### src/rtl/step_gen.sv
// Debounced single-step generator: synchronizes a raw push-button, accepts one
// press at a time and emits a one-cycle step pulse plus a stretched step clock.
module step_gen #(
    parameter int DEBOUNCE_CYCLES  = 50000,
    parameter int STEP_HIGH_CYCLES = 5000
) (
    input  logic       clk,
    input  logic       reset,
    input  logic       button,
    output logic       step_pulse,
    output logic       step_clk,
    output logic [7:0] ticks,
    output logic       busy
);

    localparam int DW = $clog2(DEBOUNCE_CYCLES);
    localparam int HW = (STEP_HIGH_CYCLES > 1) ? $clog2(STEP_HIGH_CYCLES) : 1;
    localparam logic [DW-1:0] DCNT_MAX = DW'(DEBOUNCE_CYCLES - 1);
    localparam logic [HW-1:0] HCNT_MAX = HW'(STEP_HIGH_CYCLES - 1);

    typedef enum logic [2:0] {
        IDLE,
        PRESS_DB,
        HIGH,
        HOLD,
        RELEASE_DB
    } state_t;

    state_t        r_state;
    logic          r_s1;
    logic          r_s2;
    logic [DW-1:0] r_dcnt;
    logic [HW-1:0] r_hcnt;

    // NOTE: every output is a flop so step_clk is glitch-free; non-blocking
    // assignments keep all of them updating together on the same edge.
    always_ff @(posedge clk or negedge reset) begin
        if (!reset) begin
            r_state    <= IDLE;
            r_s1       <= 1'b0;
            r_s2       <= 1'b0;
            r_dcnt     <= '0;
            r_hcnt     <= '0;
            step_pulse <= 1'b0;
            step_clk   <= 1'b0;
            ticks      <= 8'd0;
            busy       <= 1'b0;
        end else begin
            r_s1       <= button;
            r_s2       <= r_s1;
            step_pulse <= 1'b0;

            case (r_state)
                IDLE: begin
                    if (r_s2) begin
                        r_state <= PRESS_DB;
                        r_dcnt  <= '0;
                        busy    <= 1'b1;
                    end
                end
                PRESS_DB: begin
                    if (!r_s2) begin
                        r_state <= IDLE;
                        busy    <= 1'b0;
                    end else if (r_dcnt == DCNT_MAX) begin
                        r_state    <= HIGH;
                        step_pulse <= 1'b1;
                        step_clk   <= 1'b1;
                        ticks      <= ticks + 8'd1;
                        r_hcnt     <= '0;
                    end else begin
                        r_dcnt <= r_dcnt + 1'b1;
                    end
                end
                // Button is deliberately ignored while the step clock is high.
                HIGH: begin
                    if (r_hcnt == HCNT_MAX) begin
                        r_state  <= HOLD;
                        step_clk <= 1'b0;
                    end else begin
                        r_hcnt <= r_hcnt + 1'b1;
                    end
                end
                HOLD: begin
                    if (!r_s2) begin
                        r_state <= RELEASE_DB;
                        r_dcnt  <= '0;
                    end
                end
                RELEASE_DB: begin
                    if (r_s2) begin
                        r_state <= HOLD;
                    end else if (r_dcnt == DCNT_MAX) begin
                        r_state <= IDLE;
                        busy    <= 1'b0;
                    end else begin
                        r_dcnt <= r_dcnt + 1'b1;
                    end
                end
                default: begin
                    r_state <= IDLE;
                    busy    <= 1'b0;
                end
            endcase
        end
    end

endmodule

### config.mk
export PLATFORM = asap7
export DESIGN_NAME = step_gen
export DESIGN_NICKNAME = d
export VERILOG_FILES = /design/src/rtl/step_gen.sv
export SDC_FILE = /design/constraint.sdc
export NUM_CORES = 1
export LEC_CHECK = 0
export BUFFER_PORTS_ARGS = -buffer_cell BUFx2_ASAP7_75t_R
export CORE_UTILIZATION = 60
export CORNER = BC
export CTS_CLUSTER_SIZE = 25
export DETAILED_ROUTE_END_ITERATION = 12
export PLACE_DENSITY = 0.84
export SLEW_MARGIN = 20
export SYNTH_ARGS = -nofsm -noshare
export SYNTH_HDL_FRONTEND = slang
export SYNTH_SLANG_ARGS = --single-unit
### constraint.sdc
# times in ps, capacitances in fF
create_clock -name clk -period 550 [get_ports clk]
set_input_delay 0 -clock clk [delete_from_list [all_inputs] [get_ports clk]]
set_output_delay 0 -clock clk [all_outputs]
set_load 5 [all_outputs]
==> results of run 1 <==
[sequential cells by signal, summed over array words and instances (netlist names)]
| name | cells |
|---|---|
| r_s2 | 1 |
| r_s1 | 1 |
| step_clk | 1 |
| ticks | 8 |
| r_dcnt | 16 |
| step_pulse | 1 |
| r_hcnt | 13 |
| r_state | 3 |
| busy | 1 |
[cells in the final DEF, fill, tap and decap left out, types with 3 or more instances in the layout]
cell         synthesis  routed
DFFASRHQNx1         45      45
TIEHIx1              1      45
INVx1               43      43
BUFx2               10      28
AO21x1              25      25
OR3x1               18      18
OR4x1               16      16
AND3x1              15      15
OA21x2              14      14
AND2x2              12      12
NOR2x1               7       7
OAI21x1              7       7
XNOR2x2              7       7
AO32x1               7       7
XOR2x2               5       5
AND4x1               5       5
OR5x1                4       4
OR2x2                4       4
NAND2x1              3       3
[worst register-to-register path, stage by stage (launching register included)]
cell	delay (ps)
DFFASRHQNx1	57
OR4x1	30
OR5x1	38
NOR3x1	23
NAND2x1	49
OR5x1	43
XNOR2x2	22
[power groups by stage]
stage / logic (mW) / registers (mW) / clock network (mW)
after CTS: 0.0305 / 0.0811 / 0.0612
after floorplan: 0.0264 / 0.0821 / 0
after global placement: 0.0288 / 0.0834 / 0
after global routing: 0.0324 / 0.0816 / 0.0643
after detailed placement: 0.0291 / 0.0836 / 0
final: 0.0308 / 0.0811 / 0.0610
[layout make-up]
| type | instances | area (um2) |
|---|---|---|
| inverters | 43 | 1.881 |
| fillers | 306 | 17.39 |
| tie cells | 45 | 1.968 |
| repair buffers | 22 | 1.604 |
| flip-flops and latches | 45 | 17.06 |
| well taps | 56 | 1.633 |
| clock buffers | 7 | 0.6124 |
| multi-input cells | 161 | 16.64 |
[metrics by stage]
| stage | cells | power (mW) | setup WS, ps |
|---|---|---|---|
| after CTS | 379 | 0.1729 | 278.6 |
| after global routing | 379 | 0.1783 | 270.3 |
| after detailed placement | 363 | 0.1127 | 280.5 |
| final | 379 | 0.1729 | 277.3 |
| after global placement | 363 | 0.1123 | 282.5 |
| after floorplan | 306 | 0.1084 | 314.2 |
[what timing repair did]
| item | 4_1_cts | 5_1_grt |
|---|---|---|
| endpoints found under the hold margin | 46 | 0 |
| setup buffers | 0 | 0 |
| hold buffers | 9 | 0 |
[cell families (layout without fill, tap and decap cells)]
family / count (synthesis) / in the layout / synth area share [%]
other: 1 / 45 / 0.1196
xor gates and xnor gates: 13 / 13 / 5.739
buffers and inverters: 55 / 72 / 7.772
DFF: 45 / 45 / 46.63
and+or+nand+nor: 89 / 89 / 23.16
AOI/OAI and AO/OA: 59 / 59 / 16.58
[how the worst max path moves through the flow]
| stage | from | end | slack, ps |
|---|---|---|---|
| floorplan | r_hcnt[1]$_DFFE_PN0P_ | r_hcnt[12]$_DFFE_PN0P_ | 314 |
| global placement | r_dcnt[0]$_DFFE_PN0P_ | ticks[4]$_DFFE_PN0P_ | 283 |
| detailed placement | r_dcnt[0]$_DFFE_PN0P_ | ticks[4]$_DFFE_PN0P_ | 281 |
| CTS | r_dcnt[0]$_DFFE_PN0P_ | ticks[4]$_DFFE_PN0P_ | 279 |
| global route | r_dcnt[0]$_DFFE_PN0P_ | ticks[4]$_DFFE_PN0P_ | 270 |
| finish | r_dcnt[0]$_DFFE_PN0P_ | ticks[4]$_DFFE_PN0P_ | 277 |
[metal layers]
metal	vias to the layer above	track usage [%]
M4	12	2.262
M3	184	14.04
M5	0	2.009
M2	1394	18.88
M7	-	0
M1	976	-
M6	0	0
==> results.sh, run 1 <==
export IMPL_dr_pass1_iters=3
export IMPL_rows=28
export IMPL_p_leak_nw=18.60
export IMPL_port_buffers=13
export IMPL_p_sw_mw=0.06066
export IMPL_critPathSlowestCell="DFFASRHQNx1"
export IMPL_crit_path_max_fanout=23
export IMPL_max_stage_delay_ps=57
export IMPL_drc_errors=0
export IMPL_critPathArrivalTime_ps=302
export IMPL_powerDensity_nw_per_um2=4178
export IMPL_period_minus_slack_ps=272.7
export IMPL_dieArea_um2=96.20
export IMPL_p_int_mw=0.1123
export IMPL_fmax_mhz=3667
export IMPL_synth_top_area_share_pct=46.63
export IMPL_rr_worst_depth=6
export IMPL_async_flop_share_pct=100.0
export IMPL_routedWlPerCell_um=1.517
export IMPL_wirelength_um=575
export IMPL_rsz0062_at_grt="no"
export IMPL_cp_depth=6
export IMPL_num_io_pins=14
export IMPL_grt_max_degree=37
export IMPL_routed_wl_m4_um=60
export IMPL_cp_cell_sequence="OR4x1 > OR5x1 > NOR3x1 > NAND2x1 > OR5x1 > XNOR2x2"
export IMPL_cts_tree="done"
export IMPL_yosysWarningCount=1
export IMPL_top_layer="M5"
export IMPL_critPathKind="flip-flop to flip-flop"
export IMPL_die_width_um=9.808
export IMPL_timing_final_hold_violations=0
export IMPL_core_area_um2=58.79
export IMPL_cts_buffers=5
export IMPL_timing_hold_ws_ps=2.940
export IMPL_initial_core_util_pct=62.23
export IMPL_seqPwrFrac_pct=46.9
export IMPL_tns_ps=0
export IMPL_ys_seq_area_share_pct=46.63
export IMPL_vias=2566
export IMPL_clock_sinks=45
export IMPL_final_core_util_pct=70.41
export IMPL_dp_hpwl_um=388.8
export IMPL_p_comb_share_pct=17.8
export IMPL_clkTransAtPathRegs_ps=29
export IMPL_grt_usage_pct=7.566
export IMPL_post_synth_cell_area_avg_um2=0.1396
export IMPL_die_height_um=9.808
export IMPL_syn_area_um2=36.58
export IMPL_gr_total_overflow=0
export IMPL_slew_violations=0
export IMPL_drive_gt1_share_pct=22.60
export IMPL_r2r_end="ticks[4]$_DFFE_PN0P_"
export IMPL_fin_area_um2=41.39
export IMPL_wl_m2_um=219
export IMPL_synth_area_leaders="DFFASRHQNx1 47%, AO21x1 6.0%, INVx1 5.1%, OR4x1 4.5%, OR3x1 4.3%"
export IMPL_worstPathRequired_ps=579
export IMPL_place_area_um2=40.12
export IMPL_nNetsFinal=326
export IMPL_drt_iter0_drc=80
export IMPL_grt_pass1_wl_um=973
export IMPL_cp_top_family="simple AND/OR/NAND/NOR gates"
export IMPL_slew_headroom_pct=58.90
export IMPL_sw_frac_of_total_pct=35.08
export IMPL_cap_violations=0
export IMPL_n_antenna_cell=0
export IMPL_clkPwrFrac_pct=35.3
export IMPL_clkLatencyLatePin_ps=41
export IMPL_syn_to_final_growth_pct=13.15
export IMPL_synth_most_common_cell="DFFASRHQNx1"
export IMPL_ys_types=29
export IMPL_critPathCaptureType="flip-flop"
export IMPL_start_kind="flip-flop"
export IMPL_wl_m3_um=285
export IMPL_synth_seq_cells=45
export IMPL_synth_cells=262
export IMPL_drtAntennaViolNets=0
export IMPL_vias_per_cell=6.770
export IMPL_hold_path_class="input port to asynchronous set/reset pin"
export IMPL_crit_top_cell="OR5x1"
export IMPL_yosysTopAreaCell="DFFASRHQNx1"
export IMPL_ys_flop_type="DFFASRHQNx1"
export IMPL_synthTopCellsByCount="45 x DFFASRHQNx1, 43 x INVx1, 25 x AO21x1, 18 x OR3x1, 16 x OR4x1"
export IMPL_root_buffer="BUFx2"
export IMPL_tightest_slew_ps=131.5
export IMPL_vdd_ir_drop_max_mv=1.068
export IMPL_gp_congestion=0.5534
export IMPL_cts_max_path_buffers=2
export IMPL_regToRegStartpoint="r_dcnt[0]$_DFFE_PN0P_"
export IMPL_crit_buf_inv=0
export IMPL_fin_skew_ps=4.423
export IMPL_cts_resized=0
export IMPL_grt_pass1_vias=2212
export IMPL_finalCritPeriodShare_pct=49.59
export IMPL_status="complete, no violations"
export IMPL_setup_viol=0
export IMPL_ctsHtreeMaxLevel=2
export IMPL_r2r_slack_ps=277
Power figures use the tool's default switching activity.
==> inputs of run 2 (changes only) <==
ABC_AREA = 1   (was default)
clock period = 283 ps   (was 550 ps; I/O delays follow)
==> results.sh, run 2 <==
export IMPL_cts_tree="done"
export IMPL_top_register="r_dcnt"
export IMPL_reg_top3="r_dcnt (16), r_hcnt (13), ticks (8)"
export IMPL_worstPathRequired_ps=312
export IMPL_gp_congestion=0.5724
export IMPL_tns_ps=0
export IMPL_num_io_pins=14
export IMPL_cts_max_path_buffers=2
export IMPL_top_layer="M5"
export IMPL_nNetsFinal=406
export IMPL_p_leak_nw=25.11
export IMPL_drt_iter0_drc=39
export IMPL_max_stage_delay_ps=67
export IMPL_slew_headroom_pct=54.87
export IMPL_gr_total_overflow=0
export IMPL_largest_register_ffs=16
export IMPL_ys_flop_type="DFFASRHQNx1"
export IMPL_setup_viol=0
export IMPL_synth_seq_cells=45
export IMPL_grt_pass1_wl_um=1162
export IMPL_synth_most_common_cell="NAND2x1"
export IMPL_drtAntennaViolNets=0
export IMPL_cap_violations=0
export IMPL_clock_sinks=45
export IMPL_n_antenna_cell=0
export IMPL_synth_top_area_share_pct=37.75
export IMPL_vdd_ir_drop_max_mv=3.389
export IMPL_wirelength_um=669
export IMPL_routed_wl_m4_um=41
export IMPL_slew_violations=0
export IMPL_root_buffer="BUFx2"
export IMPL_critPathArrivalTime_ps=266
export IMPL_vias=2789
export IMPL_clkTransAtPathRegs_ps=34
export IMPL_die_height_um=10.68
export IMPL_wl_m2_um=268
export IMPL_period_minus_slack_ps=237.3
export IMPL_tightest_slew_ps=144.4
export IMPL_cp_cell_sequence="INVx2 > AND3x1 > OAI21x1 > NAND2x2 > NAND2x1 > AOI21x1"
export IMPL_drive_gt1_share_pct=19.31
export IMPL_rsz0062_at_grt="no"
export IMPL_crit_buf_inv=1
export IMPL_wl_m3_um=350
export IMPL_routedWlPerCell_um=1.436
export IMPL_dp_hpwl_um=520.3
export IMPL_final_cell_mix="67 x NAND2x1, 48 x INVx1, 45 x DFFASRHQNx1, 45 x TIEHIx1, 40 x NOR2x1"
export IMPL_clkLatencyLatePin_ps=43
export IMPL_rows=31
export IMPL_cts_setup_buffers=0
export IMPL_cts_buffers=5
export IMPL_hold_path_class="input port to asynchronous set/reset pin"
export IMPL_ys_types=31
export IMPL_critPathSlowestCell="DFFASRHQNx1"
export IMPL_drc_errors=0
export IMPL_grt_usage_pct=7.779
export IMPL_grt_max_degree=46
export IMPL_cp_top_family="simple AND/OR/NAND/NOR gates"
export IMPL_ys_seq_area_share_pct=37.75
export IMPL_async_flop_share_pct=100.0
export IMPL_start_kind="flip-flop"
export IMPL_yosysTopAreaCell="DFFASRHQNx1"
export IMPL_dr_pass1_iters=3
export IMPL_layout_cells_most_common="NAND2x1"
export IMPL_dpl_worst_slack_ps=52.55
export IMPL_die_width_um=10.68
export IMPL_powerDensity_nw_per_um2=13630
export IMPL_syn_to_final_growth_pct=11.42
export IMPL_initial_core_util_pct=62.48
export IMPL_synthTopCellsByCount="67 x NAND2x1, 48 x INVx1, 45 x DFFASRHQNx1, 40 x NOR2x1, 33 x OAI21x1"
export IMPL_fin_ws_ps=45.67
export IMPL_syn_area_um2=45.18
export IMPL_yosysWarningCount=1
export IMPL_critPathKind="flip-flop to flip-flop"
export IMPL_critPathCaptureType="flip-flop"
export IMPL_finalCritPeriodShare_pct=83.86
export IMPL_dieArea_um2=114.0
export IMPL_status="complete, no violations"
export IMPL_synth_area_leaders="DFFASRHQNx1 38%, NAND2x1 13%, OAI21x1 8.5%, NOR2x1 7.7%, XOR2x2 7.5%"
export IMPL_ctsHtreeMaxLevel=2
export IMPL_vias_per_cell=5.985
export IMPL_fmax_mhz=4214
export IMPL_post_synth_cell_area_avg_um2=0.1337
export IMPL_fin_skew_ps=5.572
export IMPL_port_buffers=13
export IMPL_crit_path_max_fanout=9
export IMPL_synth_cells=338
export IMPL_timing_final_hold_violations=0
export IMPL_core_area_um2=72.32
export IMPL_grt_pass1_vias=2707
run 2: changes by cell type after synthesis, moves of 14 or more:
cell | previous run | this run
OAI21x1 | 7 | 33
NOR2x1 | 7 | 40
OR3x1 | 18 | 2
NAND2x1 | 3 | 67
OR4x1 | 16 | 2
XOR2x2 | 5 | 21
run 2: routing by layer:
metal	global-route usage [%]	vias up
M7	0	-
M6	0	0
M5	1.500	0
M4	1.803	12
M3	16.72	89
M2	17.66	1547
M1	-	1141
run 2: through the flow:
step | hold slack, ps | std cells | utilization, % | total power [mW] | instance area (um2)
floorplan | -16.90 | 382 | - | 0.5529 | 47.11
global placement | 1.054 | 452 | 68.15 | 0.5686 | 49.28
detailed placement | 1.133 | 452 | 68.15 | 0.5725 | 49.28
CTS | 0.5815 | 466 | 69.62 | 0.6905 | 50.34
global route | 1.066 | 466 | 69.62 | 0.7133 | 50.34
finish | 1.022 | 466 | 69.62 | 0.6864 | 50.34
run 2: cells by family (layout without fill, tap and decap cells):
kind of cell	Yosys count	in the layout	synth area share [%]
AO/OA/AOI/OAI	66	66	16.42
buffers and inverters	58	80	6.680
other	1	45	0.09681
AND/OR/NAND/NOR	145	145	30.88
XOR/XNOR	23	23	8.164
flip-flops	45	45	37.75
run 2: cell type report:
class | count | area [um2]
fill | 415 | 21.97
inverter | 53 | 2.435
tie | 45 | 1.968
clock inverter | 3 | 0.2624
clock buffer | 5 | 0.3645
multi-input combinational | 234 | 25.06
tap | 62 | 1.808
sequential | 45 | 17.06
timing repair buffer | 19 | 1.385
run 2: path summary, 6_finish.rpt:
path	startpoint	to	slack [ps]	cells after the start
worst max-delay path	r_state[1]$_DFFE_PN0P_	r_hcnt[1]$_DFFE_PN0P_	46	6
worst min-delay path	reset	r_dcnt[6]$_DFFE_PN0P_	1	3
worst max register to register	r_state[1]$_DFFE_PN0P_	r_hcnt[1]$_DFFE_PN0P_	46	6
worst min register to register	r_s1$_DFF_PN0_	r_s2$_DFF_PN0_	32	1
max in group asynchronous	reset	r_hcnt[11]$_DFFE_PN0P_	247	3
min in group clk	button	r_s1$_DFF_PN0_	2	5
run 2: worst min-delay path: cells and delay by family:
kind / cells / cell delay (ps)
buffers and inverters: 3 / 78
run 2: report_power, final:
group,switching (mW),internal (mW)
registers,0.0380,0.195
logic,0.220,0.115
clock network,0.0863,0.0321
run 2: repair_timing:
item,in CTS,in global routing
resized for setup,0,0
hold endpoints to repair,46,0
hold buffers,6,0
==> inputs of run 3 (changes only) <==
ABC_AREA = 0   (was 1)
clock period = 240 ps   (was 283 ps; I/O delays follow)
==> results.sh, run 3 (synthesis results as in run 1) <==
export IMPL_die_width_um=9.808
export IMPL_n_antenna_cell=0
export IMPL_cts_tree="done"
export IMPL_power_total_mw=0.4510
export IMPL_core_area_um2=58.79
export IMPL_wl_m3_um=311
export IMPL_p_int_mw=0.3011
export IMPL_seqPwrFrac_pct=40.0
export IMPL_cts_max_path_buffers=2
export IMPL_vias_per_cell=6.588
export IMPL_drt_iter0_drc=41
export IMPL_routedWlPerCell_um=1.543
export IMPL_cap_violations=0
export IMPL_drtAntennaViolNets=0
export IMPL_setup_viol=0
export IMPL_tightest_slew_ps=147.9
export IMPL_powerDensity_nw_per_um2=10410
export IMPL_p_sw_mw=0.1498
export IMPL_gr_total_overflow=0
export IMPL_period_minus_slack_ps=235.1
export IMPL_grt_pass1_vias=2349
export IMPL_clkPwrFrac_pct=40.5
export IMPL_rr_worst_depth=6
export IMPL_port_buffers=13
export IMPL_crit_start="r_dcnt[4]$_DFFE_PN0P_"
export IMPL_r2r_end="r_dcnt[14]$_DFFE_PN0P_"
export IMPL_finalCritPeriodShare_pct=97.96
export IMPL_timing_final_hold_violations=0
export IMPL_hold_path_class="input port to asynchronous set/reset pin"
export IMPL_worstPathRequired_ps=269
export IMPL_p_comb_share_pct=19.5
export IMPL_dp_hpwl_um=426.9
export IMPL_top_register="r_dcnt"
export IMPL_grt_pass1_wl_um=1024
export IMPL_crit_top_cell="OR5x1"
export IMPL_gp_congestion=0.5469
export IMPL_clock_sinks=45
export IMPL_final_cell_mix="45 x DFFASRHQNx1, 45 x TIEHIx1, 43 x INVx1"
export IMPL_vias=2622
export IMPL_largest_register_ffs=16
export IMPL_slew_headroom_pct=53.77
export IMPL_dieArea_um2=96.20
export IMPL_grt_usage_pct=8.039
export IMPL_grt_max_degree=46
export IMPL_fmax_mhz=4253
export IMPL_p_leak_nw=21.71
export IMPL_critPathKind="flip-flop to flip-flop"
export IMPL_drive_gt1_share_pct=26.90
export IMPL_rsz0062_at_grt="no"
export IMPL_reg_top3="r_dcnt (16), r_hcnt (13), ticks (8)"
export IMPL_cts_buffers=5
export IMPL_slew_violations=0
export IMPL_initial_core_util_pct=62.23
export IMPL_critPathArrivalTime_ps=265
export IMPL_finalNonFillerCells=398
export IMPL_sw_frac_of_total_pct=33.22
export IMPL_dr_pass1_iters=4
export IMPL_critPathCaptureType="flip-flop"
export IMPL_fill_cells=317
export IMPL_r2r_slack_ps=5
export IMPL_wirelength_um=614
export IMPL_nNetsFinal=344
export IMPL_crit_buf_inv=1
export IMPL_syn_to_final_growth_pct=18.41
export IMPL_max_stage_delay_ps=56
export IMPL_fin_skew_ps=4.271
export IMPL_status="complete, no violations"
export IMPL_drc_errors=0
export IMPL_place_area_um2=41.96
export IMPL_rows=28
export IMPL_clkLatencyLatePin_ps=42
export IMPL_routed_wl_m4_um=62
export IMPL_tns_ps=0
export IMPL_clkTransAtPathRegs_ps=31
export IMPL_root_buffer="BUFx2"
export IMPL_num_io_pins=14
export IMPL_wl_m2_um=230
export IMPL_cp_top_family="simple AND/OR/NAND/NOR gates"
export IMPL_cp_cell_sequence="OR5x1 > OR5x1 > OR4x1 > INVx1 > AND4x1 > AO21x1"
export IMPL_ctsHtreeMaxLevel=2
export IMPL_critPathSlowestCell="DFFASRHQNx1"
export IMPL_top_layer="M5"
export IMPL_vdd_ir_drop_max_mv=3.517
export IMPL_numPlacedInstances=384
export IMPL_regToRegStartpoint="r_dcnt[4]$_DFFE_PN0P_"
export IMPL_start_kind="flip-flop"
export IMPL_fin_area_um2=43.32
export IMPL_die_height_um=9.808
export IMPL_crit_path_max_fanout=5
run 3: cell types whose count changed in the layout (fill, tap and decap cells not counted), sizes merged, moves of 13 or more:
cell	change
NAND2	-69
NOR2	-35
BUF	+23
OR4	+14
AO21	+13
XOR2	-16
OR3	+16
OAI21	-26
run 3: how the worst max path moves through the flow:
stage	cells past startpoint	to	slack, ps
2_1_floorplan	6	r_hcnt[12]$_DFFE_PN0P_	4
3_3_place_gp	6	r_dcnt[14]$_DFFE_PN0P_	16
3_5_place_dp	6	r_dcnt[14]$_DFFE_PN0P_	14
4_1_cts	6	r_dcnt[14]$_DFFE_PN0P_	8
5_1_grt	6	r_dcnt[14]$_DFFE_PN0P_	0.3
6_report	6	r_dcnt[14]$_DFFE_PN0P_	5
run 3: power groups by stage:
stage / clock network, mW / logic (mW) / registers, mW
floorplan: 0 / 0.0604 / 0.188
global placement: 0 / 0.0839 / 0.186
detailed placement: 0 / 0.0848 / 0.186
CTS: 0.184 / 0.0872 / 0.180
global route: 0.190 / 0.0921 / 0.181
finish: 0.183 / 0.0880 / 0.180
run 3: area by class of cell:
cell class	instances	area (um2)	area share, %
tie cells	45	1.968	4.544
inverters	43	1.881	4.342
clock inverters	1	0.08748	0.2020
repair buffers	40	3.222	7.439
flip-flops and latches	45	17.06	39.38
multi-input cells	161	16.64	38.40
clock buffers	7	0.8311	1.919
well taps	56	1.633	3.770
run 3: what timing repair did:
action / in CTS / in global routing
setup buffers: 0 / 0
hold buffers: 6 / 0
endpoints found under the hold margin: 46 / 0
resized for setup: 0 / 0
run 3: layer usage:
metal  track usage (%)  up-vias
M5               1.834        0
M2               18.74     1440
M4               2.639       14
M6                   0        0
M7                   0        -
M1                   -     1013
M3               16.03      155
run 3: worst register-to-register path, stage by stage (launching register included):
cell	delay, ps
DFFASRHQNx1	56
OR5x1	41
OR5x1	46
OR4x1	35
INVx1	11
AND4x1	23
AO21x1	12
run 3: stage by stage:
stage / utilization [%] / setup WS (ps) / hold slack (ps)
floorplan: - / 4.186 / -16.90
global placement: 71.38 / 15.60 / 1.128
CTS: 73.69 / 7.639 / 0.8953
finish: 73.69 / 4.890 / 2.500
global route: 73.69 / 0.2882 / 1.335
detailed placement: 71.38 / 14.22 / 1.132
